<file path="src/rtl/inst_fetch_queue_pkg.sv">
// rtl/inst_fetch_queue_pkg.sv - shared defaults and helpers for the instruction fetch queue
package inst_fetch_queue_pkg;

   localparam int XLEN_DEFAULT = 32;
   localparam int ILEN_DEFAULT = 32;

   // addi x0, x0, 0 -- what decode substitutes while out_valid is low
   localparam logic [31:0] NOP_INST = 32'h0000_0013;

   // Index bits plus one wrap bit, so full and empty stay distinguishable
   function automatic int ptr_width(input int depth);
      return $clog2(depth) + 1;
   endfunction

endpackage

</file>
<file path="src/rtl/ifq_ptr.sv">
// rtl/ifq_ptr.sv - wrap-bit FIFO pointer with increment, flush load and full/empty compare
module ifq_ptr
   import inst_fetch_queue_pkg::*;
#(
   parameter int DEPTH = 4,
   parameter int PW    = ptr_width(DEPTH)
) (
   input  logic          clk,
   input  logic          rst,
   input  logic          inc,
   input  logic          load,
   input  logic [PW-1:0] load_val,
   input  logic [PW-1:0] other,
   output logic [PW-1:0] ptr,
   output logic          same,
   output logic          wrapped
);

   always_ff @(posedge clk or posedge rst) begin
      if (rst) begin
         ptr <= '0;
      end else if (load) begin
         ptr <= load_val;
      end else if (inc) begin
         ptr <= ptr + 1'b1;
      end
   end

   // Same index with opposite wrap bits means the writer is one lap ahead
   assign same    = (ptr == other);
   assign wrapped = (ptr[PW-2:0] == other[PW-2:0]) && (ptr[PW-1] != other[PW-1]);

endmodule

</file>
<file path="src/rtl/inst_fetch_queue.sv">
// rtl/inst_fetch_queue.sv - fetch-to-decode {pc, inst} FIFO with redirect flush; RVSEED_IFQ_BYPASS_EN adds empty-queue pass-through
module inst_fetch_queue
   import inst_fetch_queue_pkg::*;
#(
   parameter int DEPTH = 4,
   parameter int XLEN  = XLEN_DEFAULT,
   parameter int ILEN  = ILEN_DEFAULT
) (
   input  logic                   clk,
   input  logic                   rst,
   input  logic                   flush,
   input  logic                   in_valid,
   output logic                   in_ready,
   input  logic [XLEN-1:0]        in_pc,
   input  logic [ILEN-1:0]        in_inst,
   output logic                   out_valid,
   input  logic                   out_ready,
   output logic [XLEN-1:0]        out_pc,
   output logic [ILEN-1:0]        out_inst,
   output logic [$clog2(DEPTH):0] count
);

   localparam int PW = ptr_width(DEPTH);
   localparam int AW = PW - 1;

   logic [XLEN-1:0] pc_mem   [DEPTH];
   logic [ILEN-1:0] inst_mem [DEPTH];

   logic [PW-1:0] wr_ptr;
   logic [PW-1:0] rd_ptr;
   logic          wr_same, wr_wrapped;
   logic          rd_same, rd_wrapped;
   logic          empty, full;
   logic          push, pop;

   // Both instances compare the same pair, so either result is valid
   assign empty    = wr_same & rd_same;
   assign full     = wr_wrapped | rd_wrapped;
   assign in_ready = !full;
   assign pop      = !empty && out_ready && !flush;

`ifdef RVSEED_IFQ_BYPASS_EN
   // An entry consumed straight through an empty queue never touches storage
   assign push = in_valid && in_ready && !flush && !(empty && out_ready);

   always_comb begin
      out_valid = 1'b0;
      out_pc    = '0;
      out_inst  = '0;
      if (!empty) begin
         out_valid = 1'b1;
         out_pc    = pc_mem[rd_ptr[AW-1:0]];
         out_inst  = inst_mem[rd_ptr[AW-1:0]];
      end else if (!flush && in_valid) begin
         out_valid = 1'b1;
         out_pc    = in_pc;
         out_inst  = in_inst;
      end
   end
`else
   assign push = in_valid && in_ready && !flush;

   // Storage survives a flush, so an empty queue must mask the stale head
   always_comb begin
      out_valid = 1'b0;
      out_pc    = '0;
      out_inst  = '0;
      if (!empty) begin
         out_valid = 1'b1;
         out_pc    = pc_mem[rd_ptr[AW-1:0]];
         out_inst  = inst_mem[rd_ptr[AW-1:0]];
      end
   end
`endif

   ifq_ptr #(.DEPTH(DEPTH), .PW(PW)) u_wr_ptr (
      .clk      (clk),
      .rst      (rst),
      .inc      (push),
      .load     (flush),
      .load_val (rd_ptr),
      .other    (rd_ptr),
      .ptr      (wr_ptr),
      .same     (wr_same),
      .wrapped  (wr_wrapped)
   );

   ifq_ptr #(.DEPTH(DEPTH), .PW(PW)) u_rd_ptr (
      .clk      (clk),
      .rst      (rst),
      .inc      (pop),
      .load     (flush),
      .load_val (rd_ptr),
      .other    (wr_ptr),
      .ptr      (rd_ptr),
      .same     (rd_same),
      .wrapped  (rd_wrapped)
   );

   always_ff @(posedge clk or posedge rst) begin
      if (rst) begin
         for (int i = 0; i < DEPTH; i++) begin
            pc_mem[i]   <= '0;
            inst_mem[i] <= '0;
         end
      end else if (push) begin
         pc_mem[wr_ptr[AW-1:0]]   <= in_pc;
         inst_mem[wr_ptr[AW-1:0]] <= in_inst;
      end
   end

   assign count = wr_ptr - rd_ptr;

endmodule

</file>
<file path="config.mk">
export PLATFORM = ihp-sg13g2
export DESIGN_NAME = inst_fetch_queue
export DESIGN_NICKNAME = d
export VERILOG_FILES = /design/src/rtl/inst_fetch_queue_pkg.sv /design/src/rtl/ifq_ptr.sv /design/src/rtl/inst_fetch_queue.sv
export SDC_FILE = /design/constraint.sdc
export NUM_CORES = 1
export LEC_CHECK = 0
export BUFFER_PORTS_ARGS = -buffer_cell sg13g2_buf_2
export CORE_MARGIN = 22
export CORE_UTILIZATION = 42
export DETAILED_ROUTE_END_ITERATION = 6
export PLACE_DENSITY = 0.58
export SLEW_MARGIN = 10
export SYNTH_ARGS = -nofsm -noshare
export SYNTH_HDL_FRONTEND = slang
export SYNTH_SLANG_ARGS = --single-unit
</file>
<file path="constraint.sdc">
create_clock -name clk -period 10.88 [get_ports clk]
set_clock_uncertainty 0.05 [all_clocks]
set_input_delay 1.088 -clock clk [delete_from_list [all_inputs] [get_ports clk]]
set_output_delay 1.088 -clock clk [all_outputs]
set_load 0.02 [all_outputs]
</file>
==> results of run 1 <==
==> metrics by stage <==
stage / area [um^2] / hold slack, ns / power, mW / util, % / instances
global route: 25070 / 0.2653 / 4.668 / 48.38 / 992
floorplan: 22010 / 0.2305 / 3.215 / - / 752
finish: 25070 / 0.2567 / 4.465 / 48.38 / 992
detailed placement: 23040 / 0.2557 / 3.624 / 44.46 / 942
global placement: 23040 / 0.2539 / 3.616 / 44.46 / 942
CTS: 25070 / 0.2630 / 4.516 / 48.38 / 992
==> cells in the mapped netlist, drive strengths merged <==
library cell    n  area, um^2
inv             6       32.66
a21oi           3       27.22
nor2            1       7.258
nand2b          3       27.22
nand4           3       32.66
a22oi           1       10.85
dfrbpq        262       12840
and3            1       12.70
nor3            3       34.47
mux2          256        4645
and2           64       580.6
mux4           64        2439
buf            57        1016
nand2           6       43.55
nand3b          1       12.70
o21ai           1       9.072
xor2            2       29.03
xnor2           6       87.09
nor4            1       21.77
or3             1       12.70
or4             1       14.52
nand3           6       54.43
nor2b           3       27.22
==> registers in the layout (all words and copies together), names as in the netlist <==
register	cells
u_rd_ptr.ptr	3
u_wr_ptr.ptr	3
inst_mem	128
pc_mem	128
==> cell families after synthesis <==
group                  Yosys count  synth area share, %
AO/OA/AOI/OAI                    5               0.2141
XOR/XNOR                         8               0.5275
buffers and inverters           63                4.764
flip-flops                     262                58.31
multiplexers                   320                32.18
AND/OR/NAND/NOR                 94                4.006
==> power by group through the flow <==
stage | clock network [mW] | logic (mW) | registers [mW]
2_1_floorplan | 0 | 1.12 | 2.09
3_3_place_gp | 0 | 1.48 | 2.13
3_5_place_dp | 0 | 1.49 | 2.13
4_1_cts | 0.892 | 1.50 | 2.13
5_1_grt | 0.924 | 1.58 | 2.16
6_report | 0.885 | 1.46 | 2.12
==> final cells by class <==
cell class              instances  area share (%)
repair buffers                247           8.142
clock buffers                  49           8.084
inverters                       6          0.1303
flip-flops and latches        262           51.19
clock inverters                 1         0.02895
multi-input cells             427           32.42
==> critical path: stages (launching register included) <==
cell and delay [ns]:
dfrbpq_1 0.24, buf_1 0.36, buf_1 0.40, buf_1 0.37, mux4_1 0.32, and2_1 0.10, buf_2 0.10
==> metal layers <==
layer / global-route usage, % / share of wire, %
Metal5: 0 / 0
Metal4: 0 / 0.27
Metal3: 11.90 / 49
Metal2: 15.54 / 51
==> path summary, 6_finish.rpt <==
check	startpoint	endpoint	slack [ns]
worst min register to register	u_rd_ptr.ptr[2]	u_rd_ptr.ptr[2]	0.26
worst max register to register	u_rd_ptr.ptr[1]	inst_mem[90]	8.19
max in group asynchronous	rst	inst_mem[75]	8.14
worst max-delay path	u_rd_ptr.ptr[0]	out_pc[17]	7.54
min in group asynchronous	rst	inst_mem[126]	1.13
worst min-delay path	u_rd_ptr.ptr[2]	u_rd_ptr.ptr[2]	0.26
==> flow_metrics.tcl, run 1 <==
set metrics [dict create \
    power_density_nw_per_um2 178.1 \
    ys_warn_count 1 \
    vias 6707 \
    avgSynthCellArea_um2 29.27 \
    clock_latency_ns 0.30 \
    switchingPower_mw 1.080 \
    first_iter_violations 230 \
    num_io_pins 138 \
    relSlewSlack_pct 83.75 \
    setup_viol 0 \
    grt_pass1_vias 7869 \
    cts-hold-fix-buffers 0 \
    outcome "completed" \
    power_frac_seq_pct 47.5 \
    vias_per_cell 6.761 \
    cts-resized-gates 0 \
    swShare_pct 24.18 \
    cts_buffer_depth 3 \
    port_buffers 137 \
    arrival_ns 2.20 \
    fillCellCount 2750 \
    drv_fanout 0 \
    yosysSeqAreaShare_pct 58.31 \
    ys_ff_latch 262 \
    hold_depth 1 \
    routed_wl_mm 38.08 \
    area_growth_pct 13.90 \
    p_comb_share_pct 32.7 \
    worstSetupPathType "flip-flop to output pin" \
    cts-htree-levels 3 \
    grt_use_total_pct 6.774 \
    root_buffer "buf_8" \
    end_kind "output pin" \
    nNetsFinal 1055 \
    worst_slew_pin_slew_ns 0.4075 \
    syn_inst 752 \
    critPathMaxFanout 8 \
    wirelength_metal2_mm 19.26 \
    max_freq_mhz 299.8 \
    pwr-share-clk_pct 19.8 \
    hold_viol_final 0 \
    wl_metal3_mm 18.71 \
    post-cts-setup-buffers 0 \
    dp_hpwl_mm 28.30 \
    cts_made_buffers 42 \
    layout_commonest_cell "dfrbpq_1" \
    min_period_ns 3.335 \
    grt_first_pass_wirelength_mm 58.28 \
    die_h_um 272.9 \
    regArea_um2 12840 \
    dpl_worst_slack_ns 7.502 \
    num_antenna_cells 0 \
    grt_remaining_overflow 0 \
    dr.pass1.iters 4 \
    p_int_mw 3.383 \
    grt_max_degree 9 \
    rsz0062_at_grt "no" \
    grt_antenna_before_repair 0 \
    power_leakage_nw 1879 \
    tap_cells 0 \
    start_util_pct 42.48 \
    drive_gt1_share_pct 19.05 \
    multi_input_area_um2 8129 \
    drc 0 \
    reg2reg_depth 9 \
    maxCapViolCount 0 \
    fin_setup_tns_ns 0 \
    synth_cell_types 28 \
    core.rowCount 60 \
    dr_wl_metal4_um 102 \
    peakVddDrop_uv 1830 \
    period_share_pct 30.65 \
    core_area_um2 51820 \
    clock_sinks 262 \
    final_cell_mix "262 x dfrbpq_1, 256 x mux2_1, 137 x buf_2, 110 x buf_1" \
    place.gp.congestion 0.5130 \
    cts_tree "done" \
    cts.clk_slew.worst_paths_ns 0.03 \
    syn-num-nets 821 \
    netlist_area_um2 22010 \
    die-area_um2 74490 \
    fin_ws_ns 7.545 \
    cp-start-kind "flip-flop" \
    slew_violations 0 \
    routedWlPerCell_um 38.39 \
    die_w_um 272.9 \
    crit_required_ns 9.74 \
    hold_class "flip-flop to flip-flop" \
    final_antenna_net_count 0 \
]
No activity file was read; power rests on OpenSTA's default activity.
==> run 2, diff against run 1 <==
PLACE_DENSITY = 0.6   (was 0.58)
clock period = 2.78 ns   (was 10.88 ns; I/O delays follow)
==> run 2 against run 1 <==
Sequential share of layout area decreased by 0.18 points. First-iteration DRC count increased by 3.9%. Flip-flop and latch count unchanged. Die area unchanged. Clock-buffer cell count unchanged. Power increased to 3.9 times the previous value.
==> flow_metrics.tcl, run 2 (synthesized netlist as in run 1, its figures left out) <==
set metrics [dict create \
    max_freq_mhz 434.3 \
    crit_required_ns 2.45 \
    worstSetupPathType "flip-flop to output pin" \
    vias 6782 \
    die_w_um 272.9 \
    pwr-share-clk_pct 19.7 \
    fin_setup_tns_ns 0 \
    final_cell_mix "262 x dfrbpq_1, 256 x mux2_1, 148 x buf_2, 104 x buf_1" \
    nNetsFinal 1062 \
    cp-start-kind "flip-flop" \
    relSlewSlack_pct 76.03 \
    grt_max_degree 9 \
    grt_antenna_before_repair 0 \
    fin_ws_ns 0.4776 \
    period_share_pct 82.82 \
    outcome "completed" \
    layout_commonest_cell "dfrbpq_1" \
    r2r_start "u_wr_ptr.ptr[0]" \
    switchingPower_mw 4.283 \
    rsz0062_at_grt "no" \
    setup_viol 0 \
    tap_cells 0 \
    routed_wl_mm 39.23 \
    grt_pass1_vias 7952 \
    drv_fanout 0 \
    clock_latency_ns 0.30 \
    critPathMaxFanout 8 \
    cts_tree "done" \
    first_iter_violations 239 \
    reg2reg_slack_ns 0.79 \
    hold_end "pc_mem[38]" \
    num_io_pins 138 \
    root_buffer "buf_8" \
    place.gp.congestion 0.5181 \
    post-cts-setup-buffers 0 \
    r2r_end "inst_mem[102]" \
    fillCellCount 2752 \
    power_density_nw_per_um2 697.3 \
    hold_ws_ns 0.1391 \
    swShare_pct 24.41 \
    core_area_um2 51820 \
    slew_violations 0 \
    dpl_worst_slack_ns 0.7279 \
    min_period_ns 2.302 \
    routedWlPerCell_um 39.26 \
    p_comb_share_pct 32.9 \
    start_util_pct 42.48 \
    cts-hold-fix-buffers 0 \
    hold_class "input port to flip-flop" \
    end_kind "output pin" \
    dp_hpwl_mm 29.16 \
    fin_total_pwr_mw 17.54 \
    cts.clk_slew.worst_paths_ns 0.03 \
    drive_gt1_share_pct 20.32 \
    power_leakage_nw 1873 \
    hold_viol_final 0 \
    final_area_um2 25160 \
    maxCapViolCount 0 \
    cts_made_buffers 42 \
    reg2reg_depth 6 \
    p_int_mw 13.26 \
    layout.cells.non_filler 999 \
    final_antenna_net_count 0 \
    hold_depth 2 \
    num_antenna_cells 0 \
    place_area_um2 23120 \
    vias_per_cell 6.789 \
    grt_use_total_pct 6.962 \
    die_h_um 272.9 \
    arrival_ns 1.97 \
    die-area_um2 74490 \
    drc 0 \
    utilization_pct 48.55 \
    grt_first_pass_wirelength_mm 59.34 \
    cts_buffer_depth 3 \
    core.rowCount 60 \
    hold_start "in_pc[6]" \
    cts-htree-levels 3 \
    top_regs "inst_mem x128, pc_mem x128" \
    peakVddDrop_uv 6686 \
    dpl.cell_count 949 \
    clock_sinks 262 \
    dr.pass1.iters 4 \
    cts-resized-gates 0 \
    area_growth_pct 14.29 \
    grt_remaining_overflow 0 \
    power_frac_seq_pct 47.4 \
    port_buffers 137 \
    worst_slew_pin_slew_ns 0.6009 \
]
==> run 2: cell count changes in the layout (fill, tap and decap cells not counted) <==
cell   before  now
buf_1     110  104
buf_4       0    2
buf_2     137  148
inv_2       1    2
inv_1       6    5
==> run 2: layout make-up <==
type / instances / area (um^2) / share of cell area (%)
repair buffers: 254 / 2126 / 8.452
multi-input cells: 427 / 8129 / 32.31
clock inverters: 1 / 7.258 / 0.02885
clock buffers: 49 / 2027 / 8.056
inverters: 6 / 34.47 / 0.1370
flip-flops and latches: 262 / 12840 / 51.02
==> run 2: how the worst max path moves through the flow <==
stage,endpoint,depth (start not counted),startpoint,slack (ns)
floorplan,inst_mem[0],1,rst,0.005
global placement,pc_mem[127],7,flush,0.70
detailed placement,inst_mem[102],7,flush,0.73
CTS,out_pc[0],6,u_rd_ptr.ptr[1],0.40
global route,out_pc[0],6,u_rd_ptr.ptr[1],0.30
finish,out_pc[0],6,u_rd_ptr.ptr[1],0.48
==> run 2: worst max-delay path: stages (launching register included) <==
cell and delay (ns):
dfrbpq_1 0.24, buf_1 0.28, buf_1 0.28, buf_1 0.31
mux4_1 0.35, and2_1 0.10, buf_2 0.09
==> run 2: per-layer routing <==
| layer | wire length [um] | vias up | global-route usage (%) |
|---|---|---|---|
| Metal5 | 0 | - | 0 |
| Metal4 | 68 | 0 | 0 |
| Metal3 | 19400 | 20 | 12.44 |
| Metal2 | 19750 | 3241 | 15.70 |
| Metal1 | - | 3521 | - |
==> run 2: power by group through the flow <==
stage	registers (mW)	clock network, mW	logic (mW)
floorplan	8.13	0	4.39
global placement	8.37	0	5.84
detailed placement	8.35	0	5.87
CTS	8.33	3.49	5.90
global route	8.46	3.62	6.24
finish	8.31	3.46	5.77
==> run 3, diff against run 2 <==
PLACE_DENSITY = 0.58   (was 0.6)
clock period = 2.34 ns   (was 2.78 ns; I/O delays follow)
==> run 3 against run 2 <==
Sequential share of layout area down 0.15 points. Sequential power up 19%. Utilization up 0.14 points. Cell count up 0.60%. Register-to-register slack worse by 0.41 ns.
==> flow_metrics.tcl, run 3 (synthesized netlist as in run 1, its figures left out) <==
set metrics [dict create \
    outcome "completed" \
    cts-htree-levels 3 \
    core_area_um2 51820 \
    hold_class "input port to flip-flop" \
    num_antenna_cells 0 \
    start_util_pct 42.48 \
    hold_viol_final 0 \
    grt_use_total_pct 7.042 \
    routed_wl_mm 39.30 \
    vias_per_cell 6.776 \
    worst_slew_pin_slew_ns 0.5440 \
    grt_remaining_overflow 0 \
    rsz0062_at_grt "no" \
    hold_start "in_pc[12]" \
    dp_hpwl_mm 29.48 \
    end_kind "output pin" \
    clock_latency_ns 0.30 \
    relSlewSlack_pct 78.31 \
    utilization_pct 48.69 \
    tap_cells 0 \
    cp_top_family "buffers and inverters" \
    arrival_ns 1.91 \
    drc 0 \
    cts_made_buffers 42 \
    slew_violations 0 \
    hold_depth 2 \
    num_io_pins 138 \
    vias 6810 \
    core.rowCount 60 \
    top_regs "inst_mem x128, pc_mem x128" \
    hold_end "pc_mem[12]" \
    maxCapViolCount 0 \
    fin_setup_tns_ns 0 \
    cts_tree "done" \
    die_w_um 272.9 \
    post-cts-setup-buffers 0 \
    path_buf_inv 4 \
    max_freq_mhz 456.8 \
    drv_fanout 0 \
    grt_pass1_vias 7975 \
    crit_required_ns 2.06 \
    final_cell_mix "262 x dfrbpq_1, 256 x mux2_1, 149 x buf_2, 107 x buf_1" \
    grt_antenna_before_repair 0 \
    die-area_um2 74490 \
    grt_first_pass_wirelength_mm 59.88 \
    slowest_delay_ns 0.40 \
    first_iter_violations 181 \
    min_period_ns 2.189 \
    root_buffer "buf_8" \
    nNetsFinal 1068 \
    port_buffers 137 \
    reg2reg_depth 6 \
    path_cells "buf_1 > buf_2 > buf_1 > mux4_1 > and2_1 > buf_2" \
    r2r_end "pc_mem[109]" \
    reg2reg_slack_ns 0.38 \
    power_leakage_nw 1868 \
    drive_gt1_share_pct 20.50 \
    cp-start-kind "flip-flop" \
    grt_max_degree 9 \
    die_h_um 272.9 \
    slowest_stage "buf_1" \
    peakVddDrop_uv 9542 \
    cts_buffer_depth 3 \
    cts-resized-gates 0 \
    cts.clk_slew.worst_paths_ns 0.03 \
    worstSetupPathType "flip-flop to output pin" \
    dr.pass1.iters 4 \
    cts-hold-fix-buffers 0 \
    routedWlPerCell_um 39.11 \
    cp.depth 6 \
    final_antenna_net_count 0 \
    r2r_start "u_rd_ptr.ptr[1]" \
    place.gp.congestion 0.5173 \
    power_density_nw_per_um2 825.6 \
    area_growth_pct 14.62 \
    layout_commonest_cell "dfrbpq_1" \
    critPathMaxFanout 8 \
    period_share_pct 93.55 \
    clock_sinks 262 \
    setup_viol 0 \
]
[run 3: cell types whose count changed in the layout (fill, tap and decap cells not counted), sizes merged]
| cell | before | now |
|---|---|---|
| buf | 303 | 309 |
[run 3: report_power, final]
| group | internal (mW) | switching [mW] |
|---|---|---|
| Clock | 2.76 | 1.33 |
| Sequential | 9.12 | 0.749 |
| Combinational | 3.91 | 2.96 |
| Total | 15.8 | 5.04 |
[run 3: worst reg2reg max path, stage delays in order, from the launching register on]
cell      delay (ns)
dfrbpq_1        0.26
xnor2_1         0.15
and3_1          0.20
nor4_2          0.48
buf_2           0.28
buf_1           0.22
mux2_1          0.21
[run 3: cell type report]
type	instances	area, um^2
clock buffers	49	2027
clock inverters	1	7.258
fillers	2754	26590
inverters	6	38.10
multi-input cells	427	8129
flip-flops and latches	262	12840
repair buffers	260	2195
[run 3: how the worst max path moves through the flow]
stage / startpoint / endpoint
6_report: u_rd_ptr.ptr[0] / out_pc[25]
5_1_grt: u_rd_ptr.ptr[0] / out_pc[30]
4_1_cts: u_rd_ptr.ptr[0] / out_pc[30]
3_5_place_dp: u_rd_ptr.ptr[1] / pc_mem[108]
3_3_place_gp: flush / pc_mem[117]
2_1_floorplan: rst / inst_mem[0]
[run 3: metal layers]
metal | vias up | wire (um) | global-route usage (%) | part of all wire [%]
Metal5 | - | 6 | 0 | 0.015
Metal3 | 21 | 19240 | 12.31 | 49
Metal1 | 3538 | - | - | -
Metal2 | 3249 | 20010 | 16.23 | 51
Metal4 | 2 | 53 | 0 | 0.13
[run 3: per-stage QoR]
stage          cell area (um^2)  power (mW)  cells  hold WS [ns]  setup WS, ns
2_1_floorplan             22020       14.85    752        0.2305        0.6986
3_3_place_gp              23200       16.92    955        0.2520        0.3784
3_5_place_dp              23200       16.94    955        0.2507        0.3687
4_1_cts                   25230       21.08   1005       0.06320        0.1035
5_1_grt                   25230       21.81   1005       0.05204       0.01405
6_report                  25230       20.83   1005       0.09553        0.1510
